`config.mk`:
```
export PLATFORM = asap7
export DESIGN_NAME = prng_stream
export DESIGN_NICKNAME = d
export VERILOG_FILES = /design/src/rtl/prng_stream.sv
export SDC_FILE = /design/constraint.sdc
export NUM_CORES = 1
export LEC_CHECK = 0
export ABC_CLOCK_PERIOD_IN_PS = 5170
export BUFFER_PORTS_ARGS = -buffer_cell BUFx2_ASAP7_75t_R
export CAP_MARGIN = 20
export CORE_MARGIN = 0.75
export CORE_UTILIZATION = 50
export CORNER = WC
export CTS_CLUSTER_DIAMETER = 30
export DETAILED_ROUTE_END_ITERATION = 8
export PLACE_DENSITY = 0.71
export RECOVER_POWER = 50
export REMOVE_ABC_BUFFERS = 1
export SYNTH_ARGS = -nofsm -noshare
export SYNTH_HDL_FRONTEND = slang
export SYNTH_SLANG_ARGS = --single-unit
```
`constraint.sdc`:
```
# times in ps, capacitances in fF
create_clock -name clock -period 5170 [get_ports clock]
set_clock_uncertainty 10 [all_clocks]
set_input_delay 258.5 -clock clock [delete_from_list [all_inputs] [get_ports clock]]
set_output_delay 258.5 -clock clock [all_outputs]
set_load 5 [all_outputs]
```
`src/rtl/prng_stream.sv`:
```
// Fibonacci-LFSR random-word generator: one WIDTH-bit word every STEPS shifts,
// buffered in a DEPTH-entry first-word-fall-through FIFO with sticky status flags.
module prng_stream #(
  parameter int unsigned      WIDTH = 128,
  parameter logic [WIDTH-1:0] TAPS  = 128'hA000_0006_0000_0000_0000_0000_0000_0000,
  parameter int unsigned      STEPS = WIDTH,
  parameter int unsigned      DEPTH = 4
) (
  input  logic                       clock,
  input  logic                       reset,
  input  logic [WIDTH-1:0]           seed_i,
  input  logic                       ctrl_we,
  input  logic [3:0]                 ctrl_i,
  input  logic                       rd_en,
  output logic [WIDTH-1:0]           data_o,
  output logic                       data_valid,
  output logic                       busy,
  output logic                       done,
  output logic                       seed_err,
  output logic                       fifo_full,
  output logic [$clog2(DEPTH+1)-1:0] fifo_count,
  output logic [31:0]                word_cnt
);

  localparam int unsigned CntW   = $clog2(STEPS + 1);
  localparam int unsigned PtrW   = $clog2(DEPTH);
  localparam int unsigned CountW = $clog2(DEPTH + 1);

  typedef enum logic [1:0] {StIdle, StLoad, StRun, StPush} state_e;

  state_e              state_q, state_d;
  logic [WIDTH-1:0]    lfsr_q, lfsr_d;
  logic [CntW-1:0]     cnt_q, cnt_d;
  logic                cont_q, cont_d;
  logic                done_q, done_d;
  logic                seed_err_q, seed_err_d;
  logic [WIDTH-1:0]    mem_q [DEPTH];
  logic [WIDTH-1:0]    mem_d [DEPTH];
  logic [PtrW-1:0]     wptr_q, wptr_d;
  logic [PtrW-1:0]     rptr_q, rptr_d;
  logic [CountW-1:0]   count_q, count_d;
  logic [31:0]         word_cnt_q, word_cnt_d;

  logic fb, full, clr, push, pop;

  assign fb   = ^(lfsr_q & TAPS);
  assign full = (count_q == CountW'(DEPTH));
  assign clr  = ctrl_we & ctrl_i[3];

  always_comb begin
    state_d    = state_q;
    lfsr_d     = lfsr_q;
    cnt_d      = cnt_q;
    cont_d     = cont_q;
    done_d     = done_q;
    seed_err_d = seed_err_q;
    push       = 1'b0;

    unique case (state_q)
      StIdle: begin
        if (ctrl_we && ctrl_i[0]) begin
          done_d     = 1'b0;
          seed_err_d = 1'b0;
          cont_d     = ctrl_i[2];
          cnt_d      = '0;
          state_d    = ctrl_i[1] ? StLoad : StRun;
        end
      end
      StLoad: begin
        if (seed_i == '0) begin
          seed_err_d = 1'b1;
          state_d    = StIdle;
        end else begin
          lfsr_d  = seed_i;
          cnt_d   = '0;
          state_d = StRun;
        end
      end
      StRun: begin
        lfsr_d = {lfsr_q[WIDTH-2:0], fb};
        cnt_d  = cnt_q + CntW'(1);
        if (cnt_q == CntW'(STEPS - 1)) state_d = StPush;
      end
      StPush: begin
        // A same-cycle pop or clear frees a slot, so a full FIFO need not stall.
        if (!full || rd_en || clr) begin
          push = 1'b1;
          if (cont_q) begin
            cnt_d   = '0;
            state_d = StRun;
          end else begin
            done_d  = 1'b1;
            state_d = StIdle;
          end
        end
      end
      default: state_d = StIdle;
    endcase

    if (ctrl_we && state_q != StIdle) cont_d = ctrl_i[2];
  end

  always_comb begin
    pop        = rd_en && (count_q != '0) && !clr;
    mem_d      = mem_q;
    wptr_d     = wptr_q;
    rptr_d     = rptr_q;
    count_d    = count_q;
    word_cnt_d = word_cnt_q;

    if (clr) begin
      rptr_d  = wptr_q;
      count_d = '0;
    end
    if (pop) begin
      rptr_d  = rptr_q + PtrW'(1);
      count_d = count_q - CountW'(1);
    end
    if (push) begin
      mem_d[wptr_q] = lfsr_q;
      wptr_d        = wptr_q + PtrW'(1);
      count_d       = count_d + CountW'(1);
      word_cnt_d    = word_cnt_q + 32'd1;
    end
  end

  always_ff @(posedge clock or posedge reset) begin
    if (reset) begin
      state_q    <= StIdle;
      lfsr_q     <= WIDTH'(1);
      cnt_q      <= '0;
      cont_q     <= 1'b0;
      done_q     <= 1'b0;
      seed_err_q <= 1'b0;
      wptr_q     <= '0;
      rptr_q     <= '0;
      count_q    <= '0;
      word_cnt_q <= '0;
      for (int i = 0; i < DEPTH; i++) mem_q[i] <= '0;
    end else begin
      state_q    <= state_d;
      lfsr_q     <= lfsr_d;
      cnt_q      <= cnt_d;
      cont_q     <= cont_d;
      done_q     <= done_d;
      seed_err_q <= seed_err_d;
      wptr_q     <= wptr_d;
      rptr_q     <= rptr_d;
      count_q    <= count_d;
      word_cnt_q <= word_cnt_d;
      mem_q      <= mem_d;
    end
  end

  assign data_valid = (count_q != '0);
  assign data_o     = data_valid ? mem_q[rptr_q] : '0;
  assign fifo_full  = full;
  assign fifo_count = count_q;
  assign busy       = (state_q != StIdle);
  assign done       = done_q;
  assign seed_err   = seed_err_q;
  assign word_cnt   = word_cnt_q;

endmodule
```
`asap7_excerpts/config.mk`:
```
# Excerpt of asap7/config.mk
# The design's config.mk overrides what is set with ?=.
export DONT_USE_CELLS          = *x1p*_ASAP7* *xp*_ASAP7*
export DONT_USE_CELLS          += SDF* ICG*
export PLACE_DENSITY ?= 0.60
export MIN_ROUTING_LAYER       ?= M2
export MIN_CLK_ROUTING_LAYER   ?= M4
export MAX_ROUTING_LAYER       ?= M7
```
`asap7_excerpts/tech.lef`:
```
# Excerpt of asap7/lef/asap7_tech_1x_201209.lef
LAYER M2
  TYPE ROUTING ;
  DIRECTION HORIZONTAL ;
  WIDTH 0.018 ;
  PITCH 0.045 0.036 ;
END M2
LAYER M3
  TYPE ROUTING ;
  DIRECTION VERTICAL ;
  PITCH 0.036 ;
  WIDTH 0.018 ;
END M3
LAYER M4
  TYPE ROUTING ;
  DIRECTION HORIZONTAL ;
  PITCH 0.048 ;
  WIDTH 0.024 ;
END M4
LAYER M5
  TYPE ROUTING ;
  DIRECTION VERTICAL ;
  PITCH 0.048 ;
  WIDTH 0.024 ;
END M5
LAYER M6
  TYPE ROUTING ;
  DIRECTION HORIZONTAL ;
  PITCH 0.064 ;
  WIDTH 0.032 ;
END M6
LAYER M7
  TYPE ROUTING ;
  DIRECTION VERTICAL ;
  PITCH 0.064 ;
  WIDTH 0.032 ;
  TYPE ROUTING ;
  DIRECTION VERTICAL ;
END M7
# Excerpt of asap7/lef/asap7sc7p5t_28_R_1x_220121a.lef
SITE asap7sc7p5t
  CLASS CORE ;
  SIZE 0.054 BY 0.270 ;
END asap7sc7p5t
```
`asap7_excerpts/setRC.tcl`:
```
# Excerpt of asap7/setRC.tcl
# Resistance in kohm and capacitance in fF, per um of wire. Final timing uses extracted values instead.
set_layer_rc -layer M2 -resistance 4.62311E-02 -capacitance 1.84542E-01
set_layer_rc -layer M3 -resistance 3.63251E-02 -capacitance 1.53955E-01
set_layer_rc -layer M4 -resistance 2.03083E-02 -capacitance 1.89434E-01
set_layer_rc -layer M5 -resistance 1.93005E-02 -capacitance 1.71593E-01
set_layer_rc -layer M6 -resistance 1.18619E-02 -capacitance 1.76146E-01
set_layer_rc -layer M7 -resistance 1.25311E-02 -capacitance 1.47030E-01
set_wire_rc -signal -resistance 3.23151E-02 -capacitance 1.73323E-01
set_wire_rc -clock -resistance 5.13971E-02 -capacitance 1.44549E-01
```
`asap7_excerpts/cells.lib`:
```
/* An excerpt, not the whole library; the values are those that the flow read. Cells: for some kinds
   of gate, the type with the most total area after synthesis (run 1). Some cells of the worst setup
   path after synthesis (run 1) are included. Some of that path's arcs have their delay table, in
   full. The other tables are samples, cut to their first index points. Units and nominal
   conditions, the same in each file, are given once. Everything else is left out. */
/* asap7/lib/NLDM/asap7sc7p5t_AO_RVT_SS_nldm_211120.lib.gz */
library (asap7sc7p5t_AO_RVT_SS_nldm_211120) {
  delay_model : table_lookup;
  capacitive_load_unit (1,ff);
  leakage_power_unit : "1pW";
  time_unit : "1ps";
  voltage_unit : "1V";
  nom_temperature : 100;
  nom_voltage : 0.63;
  operating_conditions (PVT_0P63V_100C) {
    process : 1;
    temperature : 100;
    voltage : 0.63;
  }
  cell (AOI21x1_ASAP7_75t_R) {
    area : 0.11664;
    leakage_power () {
      value : 1808.77;
    }
    pin (Y) {
      direction : output;
      function : "(!A1 * !B) + (!A2 * !B)";
    }
    pin (A1) {
      direction : input;
      capacitance : 1.02945;
    }
    pin (A2) {
      direction : input;
      capacitance : 0.885352;
    }
    pin (B) {
      direction : input;
      capacitance : 1.06635;
    }
  }
}
/* asap7/lib/NLDM/asap7sc7p5t_INVBUF_RVT_SS_nldm_220122.lib.gz */
library (asap7sc7p5t_INVBUF_RVT_SS_nldm_211120) {
  lu_table_template (delay_template_7x7_x1) {
    variable_1 : input_net_transition;
    variable_2 : total_output_net_capacitance;
  }
  cell (BUFx2_ASAP7_75t_R) {
    area : 0.0729;
    pin (Y) {
      direction : output;
      function : "A";
      timing () {
        related_pin : "A";
        timing_sense : positive_unate;
        timing_type : combinational;
        cell_rise (delay_template_7x7_x1) {
          index_1 ("5, 10, 20, 40, 80, 160, 320");
          index_2 ("1.44, 2.88, 5.76, 11.52, 23.04, 46.08, 92.16");
          values ( \
            "24.4071, 29.7048, 39.3654, 58.0474, 95.0163, 168.819, 316.285", \
            "26.3042, 31.6256, 41.1868, 59.9505, 96.839, 170.67, 318.201", \
            "29.897, 35.1704, 44.8399, 63.53, 100.531, 174.337, 321.807", \
            "36.702, 41.9959, 51.6744, 70.2806, 107.291, 181.112, 328.579", \
            "46.8935, 52.3365, 62.1418, 80.8792, 117.768, 191.583, 339.081", \
            "60.9308, 66.7068, 76.5867, 95.437, 132.318, 205.994, 353.48", \
            "79.8397, 86.3696, 96.8407, 115.442, 152.355, 226.391, 373.977" \
          );
        }
      }
    }
    pin (A) {
      direction : input;
      capacitance : 0.5065;
    }
  }
}
/* asap7/lib/NLDM/asap7sc7p5t_OA_RVT_SS_nldm_211120.lib.gz */
library (asap7sc7p5t_OA_RVT_SS_nldm_211120) {
  cell (OA211x2_ASAP7_75t_R) {
    area : 0.11664;
    leakage_power () {
      value : 2244.72;
    }
    pin (Y) {
      direction : output;
      function : "(A1 * B * C) + (A2 * B * C)";
    }
    pin (A1) {
      direction : input;
      capacitance : 0.452518;
    }
    pin (A2) {
      direction : input;
      capacitance : 0.481403;
    }
    pin (B) {
      direction : input;
      capacitance : 0.364942;
    }
    pin (C) {
      direction : input;
      capacitance : 0.375156;
    }
  }
}
/* asap7/lib/NLDM/asap7sc7p5t_SEQ_RVT_SS_nldm_220123.lib */
library (asap7sc7p5t_SEQ_RVT_SS_nldm_220123) {
  power_lut_template (passive_power_template_7x1) {
    variable_1 : input_transition_time;
  }
  cell (DFFASRHQNx1_ASAP7_75t_R) {
    area : 0.37908;
    leakage_power () {
      value : 4004.39;
    }
    pin (QN) {
      direction : output;
      function : "IQN";
    }
    pin (CLK) {
      direction : input;
      capacitance : 0.433982;
      internal_power () {
        when : "(!D * !RESETN * !SETN * !QN)";
        rise_power (passive_power_template_7x1) {
          index_1 ("5, 10, 20");
          values ( \
            "0.212268, 0.210696, 0.208206" \
          );
        }
      }
    }
    pin (D) {
      direction : input;
      capacitance : 0.527811;
    }
    pin (RESETN) {
      direction : input;
      capacitance : 0.704025;
    }
    pin (SETN) {
      direction : input;
      capacitance : 1.02641;
    }
    ff (IQN,IQNN) {
      clear : "!SETN";
      clocked_on : "CLK";
      next_state : "!D";
      preset : "!RESETN";
    }
  }
}
/* asap7/lib/NLDM/asap7sc7p5t_SIMPLE_RVT_SS_nldm_211120.lib.gz */
library (asap7sc7p5t_SIMPLE_RVT_SS_nldm_211120) {
  lu_table_template (delay_template_7x7_x1) {
    variable_1 : input_net_transition;
    variable_2 : total_output_net_capacitance;
  }
  cell (NAND2x1_ASAP7_75t_R) {
    area : 0.08748;
    leakage_power () {
      value : 1019.9;
    }
    pin (Y) {
      direction : output;
      function : "(!A) + (!B)";
    }
    pin (A) {
      direction : input;
      capacitance : 0.924899;
    }
    pin (B) {
      direction : input;
      capacitance : 0.924444;
    }
  }
  cell (OR4x1_ASAP7_75t_R) {
    area : 0.10206;
    pin (Y) {
      direction : output;
      function : "(A) + (B) + (C) + (D)";
      timing () {
        related_pin : "D";
        timing_sense : positive_unate;
        timing_type : combinational;
        cell_fall (delay_template_7x7_x1) {
          index_1 ("5, 10, 20, 40, 80, 160, 320");
          index_2 ("0.72, 1.44, 2.88, 5.76, 11.52, 23.04, 46.08");
          values ( \
            "56.8821, 63.1783, 73.3117, 90.016, 119.582, 175.923, 287.422", \
            "57.9101, 64.2198, 74.318, 91.0416, 120.609, 176.954, 288.462", \
            "59.705, 66.0229, 76.118, 92.8381, 122.403, 178.752, 290.258", \
            "62.8918, 69.2171, 79.3043, 96.0238, 125.631, 181.93, 293.455", \
            "68.3739, 74.7798, 84.9038, 101.72, 131.353, 187.615, 299.114", \
            "75.2236, 81.9544, 92.5313, 109.861, 140.027, 196.596, 308.073", \
            "85.4376, 92.6479, 103.887, 121.816, 152.666, 209.758, 321.758" \
          );
        }
      }
    }
    pin (A) {
      direction : input;
      capacitance : 0.553988;
    }
    pin (B) {
      direction : input;
      capacitance : 0.50988;
    }
    pin (C) {
      direction : input;
      capacitance : 0.505853;
    }
    pin (D) {
      direction : input;
      capacitance : 0.524946;
    }
  }
}
```
[Word-level counts from Yosys, hierarchy flattened]
Cells that the tools add are included.
W data, S select, Z words.
Word-level totals
  output and inout port bits: 168
  input bits: 136
  flip-flop bits (word level): 692
Operators by class
  $lt $le $gt $ge: 3
  equality and inequality tests: 12
  bitwise logic cells: 3
  multiplexer cells: 37
  $add $sub $neg: 6
  reductions and logical operators: 26
Operators by type and width (number)
  $mux W128: 5
  $bwmux W512: 1
  $bmux W128 S2: 1
  $demux W128 S2: 1
  $pmux W128 S2: 1
  $logic_not A128 Y1: 1
  $reduce_xor A128 Y1: 1
  $add A32 B1 Y32 const B: 1
  $mux W8: 4
  $pmux W8 S4: 1
  $mux W2: 8
  $ne A2 B2 Y1 const B: 7
  $reduce_bool A2 Y1: 7
  $mux W1: 9
  $mux W3: 3
  $add A8 B1 Y8 const B: 1
  $eq A8 B7 Y1 const B: 1
  $pmux W2 S4: 1
  $reduce_and A4 Y1: 2
  $ge A3 B3 Y1 const B: 2
  $not A2 Y3: 2
  $reduce_and A3 Y1: 2
  $logic_and A1 B1 Y1: 5
  $add A2 B1 Y2 const B: 2
  other kinds (13): 18

[Depth between registers and ports, before layout]
Gate-level depths: netlist (run 1).
  depth in word-level cells: 7
  mapped depth: 10

[Worst setup path before layout (run 1)]
No wires, ideal clock.
  kind: input -> register
  start point: input seed_i[91]
  end point: register lfsr_q[100]
  buffers on the path: 3
  setup slack: 4473.6 ps
  library setup time: 33.3 ps
  stages on the path: 9
  data required time: 5126.7 ps
  arrival: 653.1 ps
  cells stage by stage: OR4x1 > OR4x1 > NOR2x1 > AND4x1 > BUFx2 > BUFx2 > OR3x1 > OA211x2 > BUFx2
Between the ends
  word-level cells in the longest chain between the ends: 3
RTL lines
  start: declaration: line 11  | input logic [WIDTH-1:0] seed_i,
  $logic_not A128 Y1: line 70  | if (seed_i == '0) begin
  $ne A2 B2 Y1 (no source line)
  $reduce_and A2 Y1 (no source line)
  end signal: assignment: line 142  | lfsr_q <= lfsr_d;
  end: declaration: line 32  | logic [WIDTH-1:0] lfsr_q, lfsr_d;
No other way between the ends.
A chain may end at the register's enable or synchronous reset.

[Cells and area after synthesis (run 1), for the excerpt's cell types]
Instances and area
  DFFASRHQNx1: number 692, area 262.323 um2
  AOI21x1: number 505, area 58.903 um2
  NAND2x1: number 525, area 45.927 um2
  OA211x2: number 385, area 44.906 um2
  BUFx2: number 569, area 41.480 um2
  OR4x1: number 42, area 4.287 um2
  types not in the excerpt (22): number 1262, area 102.177 um2
  total: number 3980, area 560.003 um2

[Slew, load and delay along the worst setup path after synthesis (run 1)]
No wires, ideal clock.
Launch
  kind: input -> register
  input arrival: 258.5 ps
Arc by arc
  OR4x1: arc D->Y, transitions fall->fall, input slew 0.0 ps, load 0.52 fF, cell delay 54.2 ps
  OR4x1: arc D->Y, transitions fall->fall, input slew 20.3 ps, load 0.94 fF, cell delay 61.7 ps
  NOR2x1: arc A->Y, transitions fall->rise, input slew 24.8 ps, load 0.51 fF, cell delay 17.9 ps
  AND4x1: arc B->Y, transitions rise->rise, input slew 18.8 ps, load 3.45 fF, cell delay 65.7 ps
  BUFx2: arc A->Y, transitions rise->rise, input slew 60.0 ps, load 4.99 fF, cell delay 54.3 ps
  BUFx2: arc A->Y, transitions rise->rise, input slew 41.9 ps, load 5.04 fF, cell delay 49.8 ps
  OR3x1: arc B->Y, transitions rise->rise, input slew 41.7 ps, load 0.38 fF, cell delay 29.0 ps
  OA211x2: arc C->Y, transitions rise->rise, input slew 11.8 ps, load 0.51 fF, cell delay 36.9 ps
  BUFx2: arc A->Y, transitions rise->rise, input slew 16.2 ps, load 0.53 fF, cell delay 25.2 ps
At the end point
  arrival: 653.1 ps
  data required time: 5126.7 ps
  setup slack: 4473.6 ps

==> impl_results.md, run 1 <==
* Status: finished, violations left
* Failing checks: capacitance limit, slew limit
* Layout cell share with drive strength beyond 1 at 28.0%
* Clock Power Share at between 10% and 20%
* Number of setup buffers added after CTS at 0
* Simple-Gate Fraction of Synth Area at 20.4%
* CTS tree: built
* Setup violations, final at 0
* Largest family of logic cells by synthesized area: compound AO/OA/AOI/OAI gates
* CTS Hold Buffers Added at 0
* #FFs+latches synth at 692
* Cts bufs inserted at 41
* Critical path origin: reset
* Final hold slack at 72.8 ps
* Initial Utilization at 50.4%
* Yosys cell types at 28
* Final count of pins violating max slew at between 900 and 1000
* Logic pwr share at 45.6%
* RR Startpoint: wptr_q[1]$_DFFE_PP0P_
* Number of diodes at 0
* Crit path max-delay cell type: INVx1
* CP max FO at 62
* Final Cycle Share at 23.4%
* CTS sink count at 692
* Die Y at approximately 35 um
* Layout Nets at 4635
* Cell Pwr Density at between 1000 and 1500 mW/mm2
* Mapped Area at 560 um2
* DRC Markers at 0
* DR iter-0 viols at roughly 1100
* Depth of the CTS H-tree at 2
* Worst Tran Pin Value at 741 ps
* Maxcap violations at 1
* Most used cell, CP: BUFx2
* CP Class: in2async
* Critical Path, Cell by Cell: BUFx2 -> INVx1 -> BUFx2 -> BUFx2 -> BUFx3
* Drt pass-1 iters at 5
* M3 WL at 6500 um
* Unrepaired setup endpoints after global routing: no
* Final worst path period need at 1212 ps
* Die ar. at 0.00122 mm2
* Total negative slack at 0 ps
* CTS max path bufs at 3
* Internal power at 384 uW
* Xor/xnor cell area share of the yosys netlist at 0.927%
* CTS root buf: BUFx8
* Static leakage at 5640 nW
* Max Freq at 0.825 GHz
* CP arrival at approximately 1400 ps
* First-pass GRT wire length at just over 20000 um
* Post-CTS sizing at 0
* Final hold violation count at 0
* Largest net degree at the start of global routing at 97
* M2 WL at 4840 um
* Max_slew headroom at -132%
* Total wire length at around 14000 um
* Die width at ~35 um
* Core area at 0.00111 mm2
* Setup WS post-layout at 3958 ps
* Via count at around 40000
* Startpoint types: input pin
* Compound-gate portion of the synthesized area at 21.8%
* Worst vdd ir at 0.000503 V
* HP Class: reg2reg
* Grt total ovfl at 0
* Yosys warns at 1
* Switching Share at 40.0%
* GPL Wtd Cong at 0.564
* Most frequent cells in the layout: 692 x DFFASRHQNx1, 692 x TIEHIx1, 525 x NAND2x1
* Vias per cell at 8.10
* Sw Pwr at about 260 uW
* DP HPWL at 8130 um
* Vias in the first global route at 33678
* Worst-path clk slew at 23 ps
* Gate Count Post-Synth at 3980
* Routed wl M4 at 1820 um
* Tot GR Track Use at 13.0%
* Worst-Skew Late Latency at 146 ps
* Syn Area/Cell at roughly 0.14 um2
* Adder-cell share of the synthesized area at 0%
* Post-route ant nets at 0
* Crit. End Element: async pin
* Port Buffers at 303
* Crit path largest cell delay at 290 ps
* Worst EP required at roughly 5300 ps
* HP Start: mem_q[68]$_DFFE_PP0P_
* Pre-CTS setup slack at 4171 ps
* Wire per inst at 2.80 um
* Flop pwr share at 39.9%
* IO Count at ~300
* Area Overhead vs Synth at 7.45%
* Seq/Total Area, Yosys at 46.8%
* Row cnt at 123
[path summary, 6_finish.rpt]
path                                          end  slack [ps]  depth (start not counted)
max                        mem_q[193]$_DFFE_PP0P_        3958                          5
max in group clock         mem_q[103]$_DFFE_PP0P_        4019                          6
min in group asynchronous  mem_q[172]$_DFFE_PP0P_         294                          2
max reg2reg                mem_q[103]$_DFFE_PP0P_        4019                          6
min reg2reg                 mem_q[68]$_DFFE_PP0P_          73                          1
min                         mem_q[68]$_DFFE_PP0P_          73                          1
[layer usage]
metal  GRT usage, %  vias up
M5             2.29        4
M4             2.68      287
M2             33.8    22337
M1                -    13407
M3             25.4     3133
M6                0        0
M7                0        -
[power by group through the flow]
stage | logic, mW | registers [mW] | clock network (mW)
floorplan | 0.263 | 0.279 | 0
global placement | 0.294 | 0.261 | 0
detailed placement | 0.296 | 0.261 | 0
CTS | 0.297 | 0.259 | 0.0943
global route | 0.311 | 0.263 | 0.0981
finish | 0.297 | 0.259 | 0.0943
[logic make-up (layout without fill, tap and decap cells)]
| kind of cell | after synthesis | after routing |
|---|---|---|
| XOR/XNOR | 32 | 32 |
| other | 1 | 692 |
| buffers and inverters | 894 | 751 |
| AO/OA/AOI/OAI | 1067 | 1067 |
| flip-flops | 692 | 692 |
| AND/OR/NAND/NOR | 1294 | 1294 |
[synth_stat cells]
library cell / count / area (um2)
XNOR2x2: 27 / 4.33
AO221x1: 5 / 0.729
BUFx4f: 1 / 0.117
XOR2x2: 1 / 0.160
NOR3x1: 2 / 0.321
AOI21x1: 505 / 58.9
BUFx3: 4 / 0.350
OR2x2: 9 / 0.787
TIEHIx1: 1 / 0.0437
OR3x1: 154 / 13.5
AO32x1: 6 / 0.700
BUFx2: 569 / 41.5
AND3x1: 264 / 23.1
AND4x1: 6 / 0.612
BUFx6f: 2 / 0.292
AND2x2: 267 / 23.4
OAI21x1: 9 / 1.05
XNOR2x1: 4 / 0.700
NOR2x1: 24 / 2.10
OA211x2: 385 / 44.9
AO21x1: 15 / 1.31
NAND2x1: 525 / 45.9
OR5x1: 1 / 0.117
AO31x2: 1 / 0.233
OR4x1: 42 / 4.29
INVx1: 318 / 13.9
DFFASRHQNx1: 692 / 262
OA21x2: 141 / 14.4
[layout make-up]
cell class,count,area (um2)
fillers,5806,508
flip-flops and latches,692,262
tie cells,692,30.3
multi-input cells,2393,241
clock inverters,20,2.27
inverters,318,14.0
well taps,308,8.98
repair buffers,361,27.9
clock buffers,52,14.5
[registers in the layout, indices dropped and copies added (netlist names)]
signal      count
cnt_q           8
wptr_q          2
cont_q          1
rptr_q          2
done            1
fifo_count      3
seed_err        1
mem_q         512
state_q         2
word_cnt       32
lfsr_q        128
[critical path: cells and delay by family]
kind	cells	cell delay (ps)
buf+inv	5	1009
[through the flow]
stage                     power (mW)  instance area, um2  utilization (%)  cells
after global routing           0.672                 602             54.2   4836
final                          0.650                 602             54.2   4836
after global placement         0.555                 586             52.8   4764
after floorplan                0.542                 548                -   4095
after detailed placement       0.558                 586             52.8   4764
after CTS                      0.650                 602             54.3   4836
Power figures use the tool's default switching activity.
==> run 2: changes to the inputs <==
--- a/config.mk
+++ b/config.mk
@@ -5,7 +5,7 @@
 export SDC_FILE = /design/constraint.sdc
 export NUM_CORES = 1
 export LEC_CHECK = 0
-export ABC_CLOCK_PERIOD_IN_PS = 5170
+export ABC_CLOCK_PERIOD_IN_PS = 1150
 export BUFFER_PORTS_ARGS = -buffer_cell BUFx2_ASAP7_75t_R
 export CAP_MARGIN = 20
 export CORE_MARGIN = 0.75
==> constraint.sdc (replaced) <==
# times in ps, capacitances in fF
create_clock -name clock -period 1150 [get_ports clock]
set_clock_uncertainty 10 [all_clocks]
set_input_delay 57.5 -clock clock [delete_from_list [all_inputs] [get_ports clock]]
set_output_delay 57.5 -clock clock [all_outputs]
set_load 5 [all_outputs]
==> impl_results.md, run 2 (same netlist as run 1, synthesis figures left out) <==
* Number of diodes at 0 (unchanged)
* Worst-Skew Late Latency at 145 ps (was 146 ps)
* M2 WL at 4720 um (was 4840 um)
* Core area at 0.00111 mm2 (unchanged)
* Cell count after placement at 4770 (was 4764)
* Port Buffers at 303 (unchanged)
* Total wire length at 13800 um (was 13500 um)
* Vias per cell at 7.92 (was 8.10)
* Total negative slack at 0 ps (unchanged)
* Crit path largest cell delay at 282 ps (was 290 ps)
* Top reg by flops: mem_q (unchanged)
* CP Class: in2async (unchanged)
* Routed wl M4 at 1870 um (was 1820 um)
* CTS sink count at 692 (unchanged)
* DP Area at 586 um2 (about the same)
* Startpoint types: input pin (unchanged)
* Worst EP required at 1303 ps (was 5322 ps)
* Max Freq at 1.15 GHz
* Final hold slack at 9.49 ps (was 72.8 ps)
* M3 WL at 6910 um (was 6500 um)
* Post-CTS sizing at 0 (unchanged)
* CP max FO at 71 (was 62)
* Final hold violation count at 0 (unchanged)
* Unrepaired setup endpoints after global routing: no (unchanged)
* HP Class: in2reg (was reg2reg)
* Vias in the first global route at 35321 (was 33678)
* Via count at 40030 (was 39168)
* Worst vdd ir at 0.00272 V (was 0.000503 V)
* Status: finished, violations left (unchanged)
* Worst-path clk slew at 25 ps (was 23 ps)
* First-pass GRT wire length at 20600 um (was 20100 um)
* Setup WS post-layout at 281 ps (was 3958 ps)
* Die Y at 35.0 um (unchanged)
* Post-route ant nets at 0 (unchanged)
* Layout Nets at 4855 (was 4635)
* Die width at 35.0 um (unchanged)
* Most used cell, CP: BUFx2 (unchanged)
* Wire per inst at 2.74 um (was 2.80 um)
* DP HPWL at 8110 um (was 8130 um)
* Buffers & Inverters on Critical Path at 7 (was 5)
* Final count of pins violating max slew at 743 (was 975)
* Design area at 618 um2 (was 602 um2)
* GPL Wtd Cong at 0.556 (was 0.564)
* DR iter-0 viols at 970 (was 1084)
* Crit path max-delay cell type: BUFx2 (was INVx1)
* Critical Path, Cell by Cell: BUFx2 -> BUFx2 -> BUFx2 -> BUFx2 -> INVx1 -> BUFx2 -> BUFx2 (was BUFx2 -> INVx1 -> BUFx2 -> BUFx2 -> BUFx3)
* Max reg flops at 512 (unchanged)
* Fillcell total at 5815 (was 5806)
* Max_slew headroom at -111% (was -132%)
* CTS tree: built (unchanged)
* Cts bufs inserted at 40 (was 41)
* Pre-CTS setup slack at 414 ps (was 4171 ps)
* Post-Layout Cell Count at 5057 (was 4836)
* Crit. End Element: async pin (unchanged)
* Setup violations, final at 0 (unchanged)
* Most frequent cells in the layout: 692 x DFFASRHQNx1, 692 x TIEHIx1, 551 x BUFx2 (was 692 x DFFASRHQNx1, 692 x TIEHIx1, 525 x NAND2x1)
* IO Count at 304 (unchanged)
* Final Cycle Share at 75.6%
* Drt pass-1 iters at 4 (was 5)
* Depth of the CTS H-tree at 2 (unchanged)
* Largest net degree at the start of global routing at 96 (was 97)
* Static leakage at 5860 nW (was 5640 nW)
* Cell Pwr Density at 4730 mW/mm2 (was 1080 mW/mm2)
* Grt total ovfl at 0 (unchanged)
* CTS root buf: BUFx8 (unchanged)
* Initial Utilization at 50.4% (unchanged)
* CTS max path bufs at 3 (unchanged)
* Area taken by multi-input logic gates at 241 um2 (unchanged)
* Area Overhead vs Synth at 10.4% (was 7.45%)
* Final worst path period need at 869 ps
* DRC Markers at 0 (unchanged)
* Worst Tran Pin Value at 674 ps (was 741 ps)
* CTS Hold Buffers Added at 210 (was 0)
* Die ar. at 0.00122 mm2 (unchanged)
* CP arrival at 1022 ps (was 1364 ps)
* Register area at 262 um2 (unchanged)
* Tot GR Track Use at 13.4% (was 13.0%)
* Failing checks: slew limit (was capacitance limit, slew limit)
* Maxcap violations at 0 (was 1)
* CP top delay family: buffers and inverters (unchanged)
* Number of setup buffers added after CTS at 0 (unchanged)
* Row cnt at 123 (unchanged)
* Layout cell share with drive strength beyond 1 at 31.3% (was 28.0%)
==> run 2: changes by cell type in the layout (fill, tap and decap cells not counted) <==
cell          delta
INVx8            +1
INVx5            +1
BUFx5            +1
CKINVDCx5p33     -1
BUFx8            +7
BUFx16f          -2
BUFx3            -1
BUFx10           +2
INVx6            -3
BUFx2          +224
INVx3            -5
INVx4            -4
BUFx6f           +1
==> run 2: path summary, 6_finish.rpt <==
kind / start / endpoint / slack, ps / cells past startpoint
worst max-delay path: reset / mem_q[233]$_DFFE_PP0P_ / 281 / 7
worst min-delay path: seed_i[48] / lfsr_q[48]$_DFFE_PP0P_ / 9 / 4
worst max register to register: state_q[0]$_DFFE_PP0P_ / mem_q[231]$_DFFE_PP0P_ / 309 / 6
worst min register to register: mem_q[35]$_DFFE_PP0P_ / mem_q[35]$_DFFE_PP0P_ / 73 / 1
max in group clock: state_q[0]$_DFFE_PP0P_ / mem_q[231]$_DFFE_PP0P_ / 309 / 6
min in group asynchronous: reset / mem_q[298]$_DFFE_PP0P_ / 155 / 5
==> run 2: area by class of cell <==
type / count / share of cell area, %
sequential: 692 / 42.4
multi-input combinational: 2393 / 39.1
timing repair buffer: 582 / 7.14
tie: 692 / 4.90
clock buffer: 63 / 2.56
inverter: 318 / 2.26
tap: 308 / 1.45
clock inverter: 9 / 0.184
==> run 2: power by group <==
part,total (mW),internal (mW),switching (mW)
clock,0.428,0.227,0.201
sequential,1.15,0.913,0.240
combinational,1.34,0.607,0.730
==> run 2: per-stage QoR <==
stage / total power [mW] / utilization, %
finish: 2.92 / 55.7
detailed placement: 2.49 / 52.8
global route: 3.02 / 55.7
floorplan: 2.31 / -
global placement: 2.48 / 52.8
CTS: 2.92 / 55.7
==> run 2: tightest hold or removal path, delay by kind of cell <==
kind | cells | cell delay, ps
simple gates | 1 | 21
compound gates | 1 | 32
buf+inv | 2 | 45
==> run 2: layer usage <==
metal	track usage, %	share of wire (%)
M4	2.82	13
M5	1.76	2.2
M2	32.9	34
M6	0.382	0.12
M7	0.421	0.13
M3	27.5	50
==> run 3: changes to the inputs <==
--- a/config.mk
+++ b/config.mk
@@ -5,7 +5,7 @@
 export SDC_FILE = /design/constraint.sdc
 export NUM_CORES = 1
 export LEC_CHECK = 0
-export ABC_CLOCK_PERIOD_IN_PS = 1150
+export ABC_CLOCK_PERIOD_IN_PS = 753
 export BUFFER_PORTS_ARGS = -buffer_cell BUFx2_ASAP7_75t_R
 export CAP_MARGIN = 20
 export CORE_MARGIN = 0.75
@@ -13,7 +13,7 @@
 export CORNER = WC
 export CTS_CLUSTER_DIAMETER = 30
 export DETAILED_ROUTE_END_ITERATION = 8
-export PLACE_DENSITY = 0.71
+export PLACE_DENSITY = 0.74
 export RECOVER_POWER = 50
 export REMOVE_ABC_BUFFERS = 1
 export SYNTH_ARGS = -nofsm -noshare
==> constraint.sdc (replaced) <==
# times in ps, capacitances in fF
create_clock -name clock -period 753 [get_ports clock]
set_clock_uncertainty 10 [all_clocks]
set_input_delay 37.65 -clock clock [delete_from_list [all_inputs] [get_ports clock]]
set_output_delay 37.65 -clock clock [all_outputs]
set_load 5 [all_outputs]
==> impl_results.md, run 3 (same netlist as run 1, synthesis figures left out) <==
* Core area at 0.00111 mm2 (unchanged)
* Logic pwr share at 46.2% (was 45.8%)
* Post-Layout Cell Count at 5151 (was 5057)
* Critical path origin: rptr_q[1]$_DFFE_PP0P_ (was reset)
* Crit path largest cell delay at 111 ps (was 282 ps)
* Die ar. at 0.00122 mm2 (unchanged)
* Max reg flops at 512 (unchanged)
* Largest net degree at the start of global routing at 93 (was 96)
* CP top delay family: buffers and inverters (unchanged)
* Setup WS post-layout at 37.6 ps (was 281 ps)
* Maxcap violations at 0 (unchanged)
* Buffers & Inverters on Critical Path at 3 (was 7)
* Final worst path period need at ~720 ps
* Unrepaired setup endpoints after global routing: no (unchanged)
* Port Buffers at 303 (unchanged)
* Pre-CTS setup slack at 105 ps (was 414 ps)
* Worst EP required at 705 ps (was 1303 ps)
* Post-CTS sizing at 0 (unchanged)
* Status: finished, violations left (unchanged)
* HP Class: in2reg (unchanged)
* Worst Tran Pin Value at 631 ps (was 674 ps)
* CTS max path bufs at 3 (unchanged)
* Vias per cell at 7.92 (about the same)
* Flop pwr share at 39.5% (about the same)
* Setup violations, final at 0 (unchanged)
* DR iter-0 viols at 1133 (was 970)
* HP Start: seed_i[5] (was seed_i[48])
* Final hold violation count at 0 (unchanged)
* CTS root buf: BUFx8 (unchanged)
* Sw Pwr at 1.80 mW (was 1.17 mW)
* Die width at 35.0 um (unchanged)
* Max_slew headroom at -97.3% (was -111%)
* Critical Path, Cell by Cell: BUFx5 -> BUFx5 -> OA211x2 -> OA21x2 -> BUFx2 (was BUFx2 -> BUFx2 -> BUFx2 -> BUFx2 -> INVx1 -> BUFx2 -> BUFx2)
* DP HPWL at 8450 um (was 8110 um)
* Cell count after placement at 4798 (was 4770)
* IO Count at 304 (unchanged)
* Tot GR Track Use at 13.5% (was 13.4%)
* CTS sink count at 692 (unchanged)
* Startpoint types: register (was input pin)
* Row cnt at 123 (unchanged)
* Crit path max-delay cell type: DFFASRHQNx1 (was BUFx2)
* Final Core Density at 56.4% (was 55.7%)
* Final count of pins violating max slew at 473 (was 743)
* Cell Pwr Density at 7150 mW/mm2 (was 4730 mW/mm2)
* Clock Power Share at 14.3% (was 14.6%)
* Failing checks: slew limit (unchanged)
* Internal power at 2.67 mW (was 1.75 mW)
* Die Y at 35.0 um (unchanged)
* Depth of the CTS H-tree at 2 (unchanged)
* Drt pass-1 iters at 5 (was 4)
* Area Overhead vs Synth at 11.7% (was 10.4%)
* Fillcell total at 5691 (was 5815)
* Worst-path clk slew at 24 ps (was 25 ps)
* CP arrival at 668 ps (was 1022 ps)
* Final Cycle Share at about 95%
* CTS tree: built (unchanged)
* Wire per inst at 2.71 um (was 2.74 um)
* Max Freq at 1.40 GHz
* Layout Nets at 4950 (was 4855)
* CP max FO at 69 (was 71)
* Initial Utilization at 50.4% (unchanged)
* Vias in the first global route at 35734 (was 35321)
* Most used cell, CP: BUFx5 (was BUFx2)
* Worst-Skew Late Latency at 140 ps (was 145 ps)
* Layout cell share with drive strength beyond 1 at 32.6% (was 31.3%)
* Switching Share at 40.3% (was 40.0%)
* Via count at 40798 (was 40030)
* Total wire length at 14000 um (was 13800 um)
* Grt total ovfl at 0 (unchanged)
* First-pass GRT wire length at 20900 um (was 20600 um)
* GPL Wtd Cong at 0.562 (was 0.556)
* DRC Markers at 0 (unchanged)
* Number of diodes at 0 (unchanged)
* RR Startpoint: state_q[0]$_DFFE_PP0P_ (unchanged)
* Most frequent cells in the layout: 692 x DFFASRHQNx1, 692 x TIEHIx1, 632 x BUFx2 (was 692 x DFFASRHQNx1, 692 x TIEHIx1, 551 x BUFx2)
* Top reg by flops: mem_q (unchanged)
* Post-route ant nets at 0 (unchanged)
* Crit. End Element: primary output (was async pin)
* Worst vdd ir at 0.00308 V (was 0.00272 V)
* Static leakage at 5990 nW (was 5860 nW)
* Cts bufs inserted at 39 (was 40)
* CP Class: reg2out (was in2async)
## run 3: changes by cell type in the layout (fill, tap and decap cells not counted), sizes merged
cell	before	now
INV	326	332
BUF	645	733
## run 3: layout make-up
cell class	count	area, um2	share of cell area (%)
multi-input cells	2393	241	38.6
flip-flops and latches	692	262	41.9
repair buffers	678	52.1	8.32
well taps	308	8.98	1.44
inverters	318	14.0	2.24
tie cells	692	30.3	4.84
clock buffers	55	15.0	2.39
clock inverters	15	1.49	0.238
## run 3: what timing repair did
action,4_1_cts,5_1_grt
setup buffers,0,0
hold buffers,283,0
hold endpoints to repair,169,0
## run 3: path summary, 6_finish.rpt
| path | end | slack (ps) | cells after the start |
|---|---|---|---|
| setup / recovery | data_o[13] | 38 | 5 |
| max in group asynchronous | lfsr_q[33]$_DFFE_PP0P_ | 276 | 6 |
| hold reg to reg | mem_q[341]$_DFFE_PP0P_ | 73 | 1 |
| min in group asynchronous | mem_q[316]$_DFFE_PP0P_ | 133 | 5 |
| hold / removal | lfsr_q[5]$_DFFE_PP0P_ | 9 | 4 |
| setup reg to reg | lfsr_q[89]$_DFFE_PP0P_ | 72 | 6 |
## run 3: tightest hold or removal path: cells and delay by family
kind | cells | cell delay, ps
buf+inv | 2 | 52
compound gates | 1 | 33
simple gates | 1 | 25
## run 3: stage by stage
stage	power, mW	setup TNS [ps]	cell area [um2]	hold WS (ps)
6_report	4.47	0	626	9.45
5_1_grt	4.62	0	626	0.668
4_1_cts	4.47	0	626	0.625
3_5_place_dp	3.82	0	589	68.1
3_3_place_gp	3.79	0	589	68.3
2_1_floorplan	3.47	-2903370	548	42.5
## run 3: power by group through the flow
stage          logic, mW  registers, mW  clock network, mW
2_1_floorplan       1.64           1.83                  0
3_3_place_gp        2.02           1.77                  0
4_1_cts             2.06           1.76              0.642
5_1_grt             2.16           1.79              0.667
3_5_place_dp        2.04           1.78                  0
6_report            2.06           1.77              0.642
## run 3: routing by layer
metal,track usage [%],up-vias,wire length [um]
M1,-,14036,-
M2,33.6,22947,4800
M3,27.3,3454,6870
M4,2.99,355,1940
M5,2.09,6,340
M6,0,0,4
M7,0,-,0
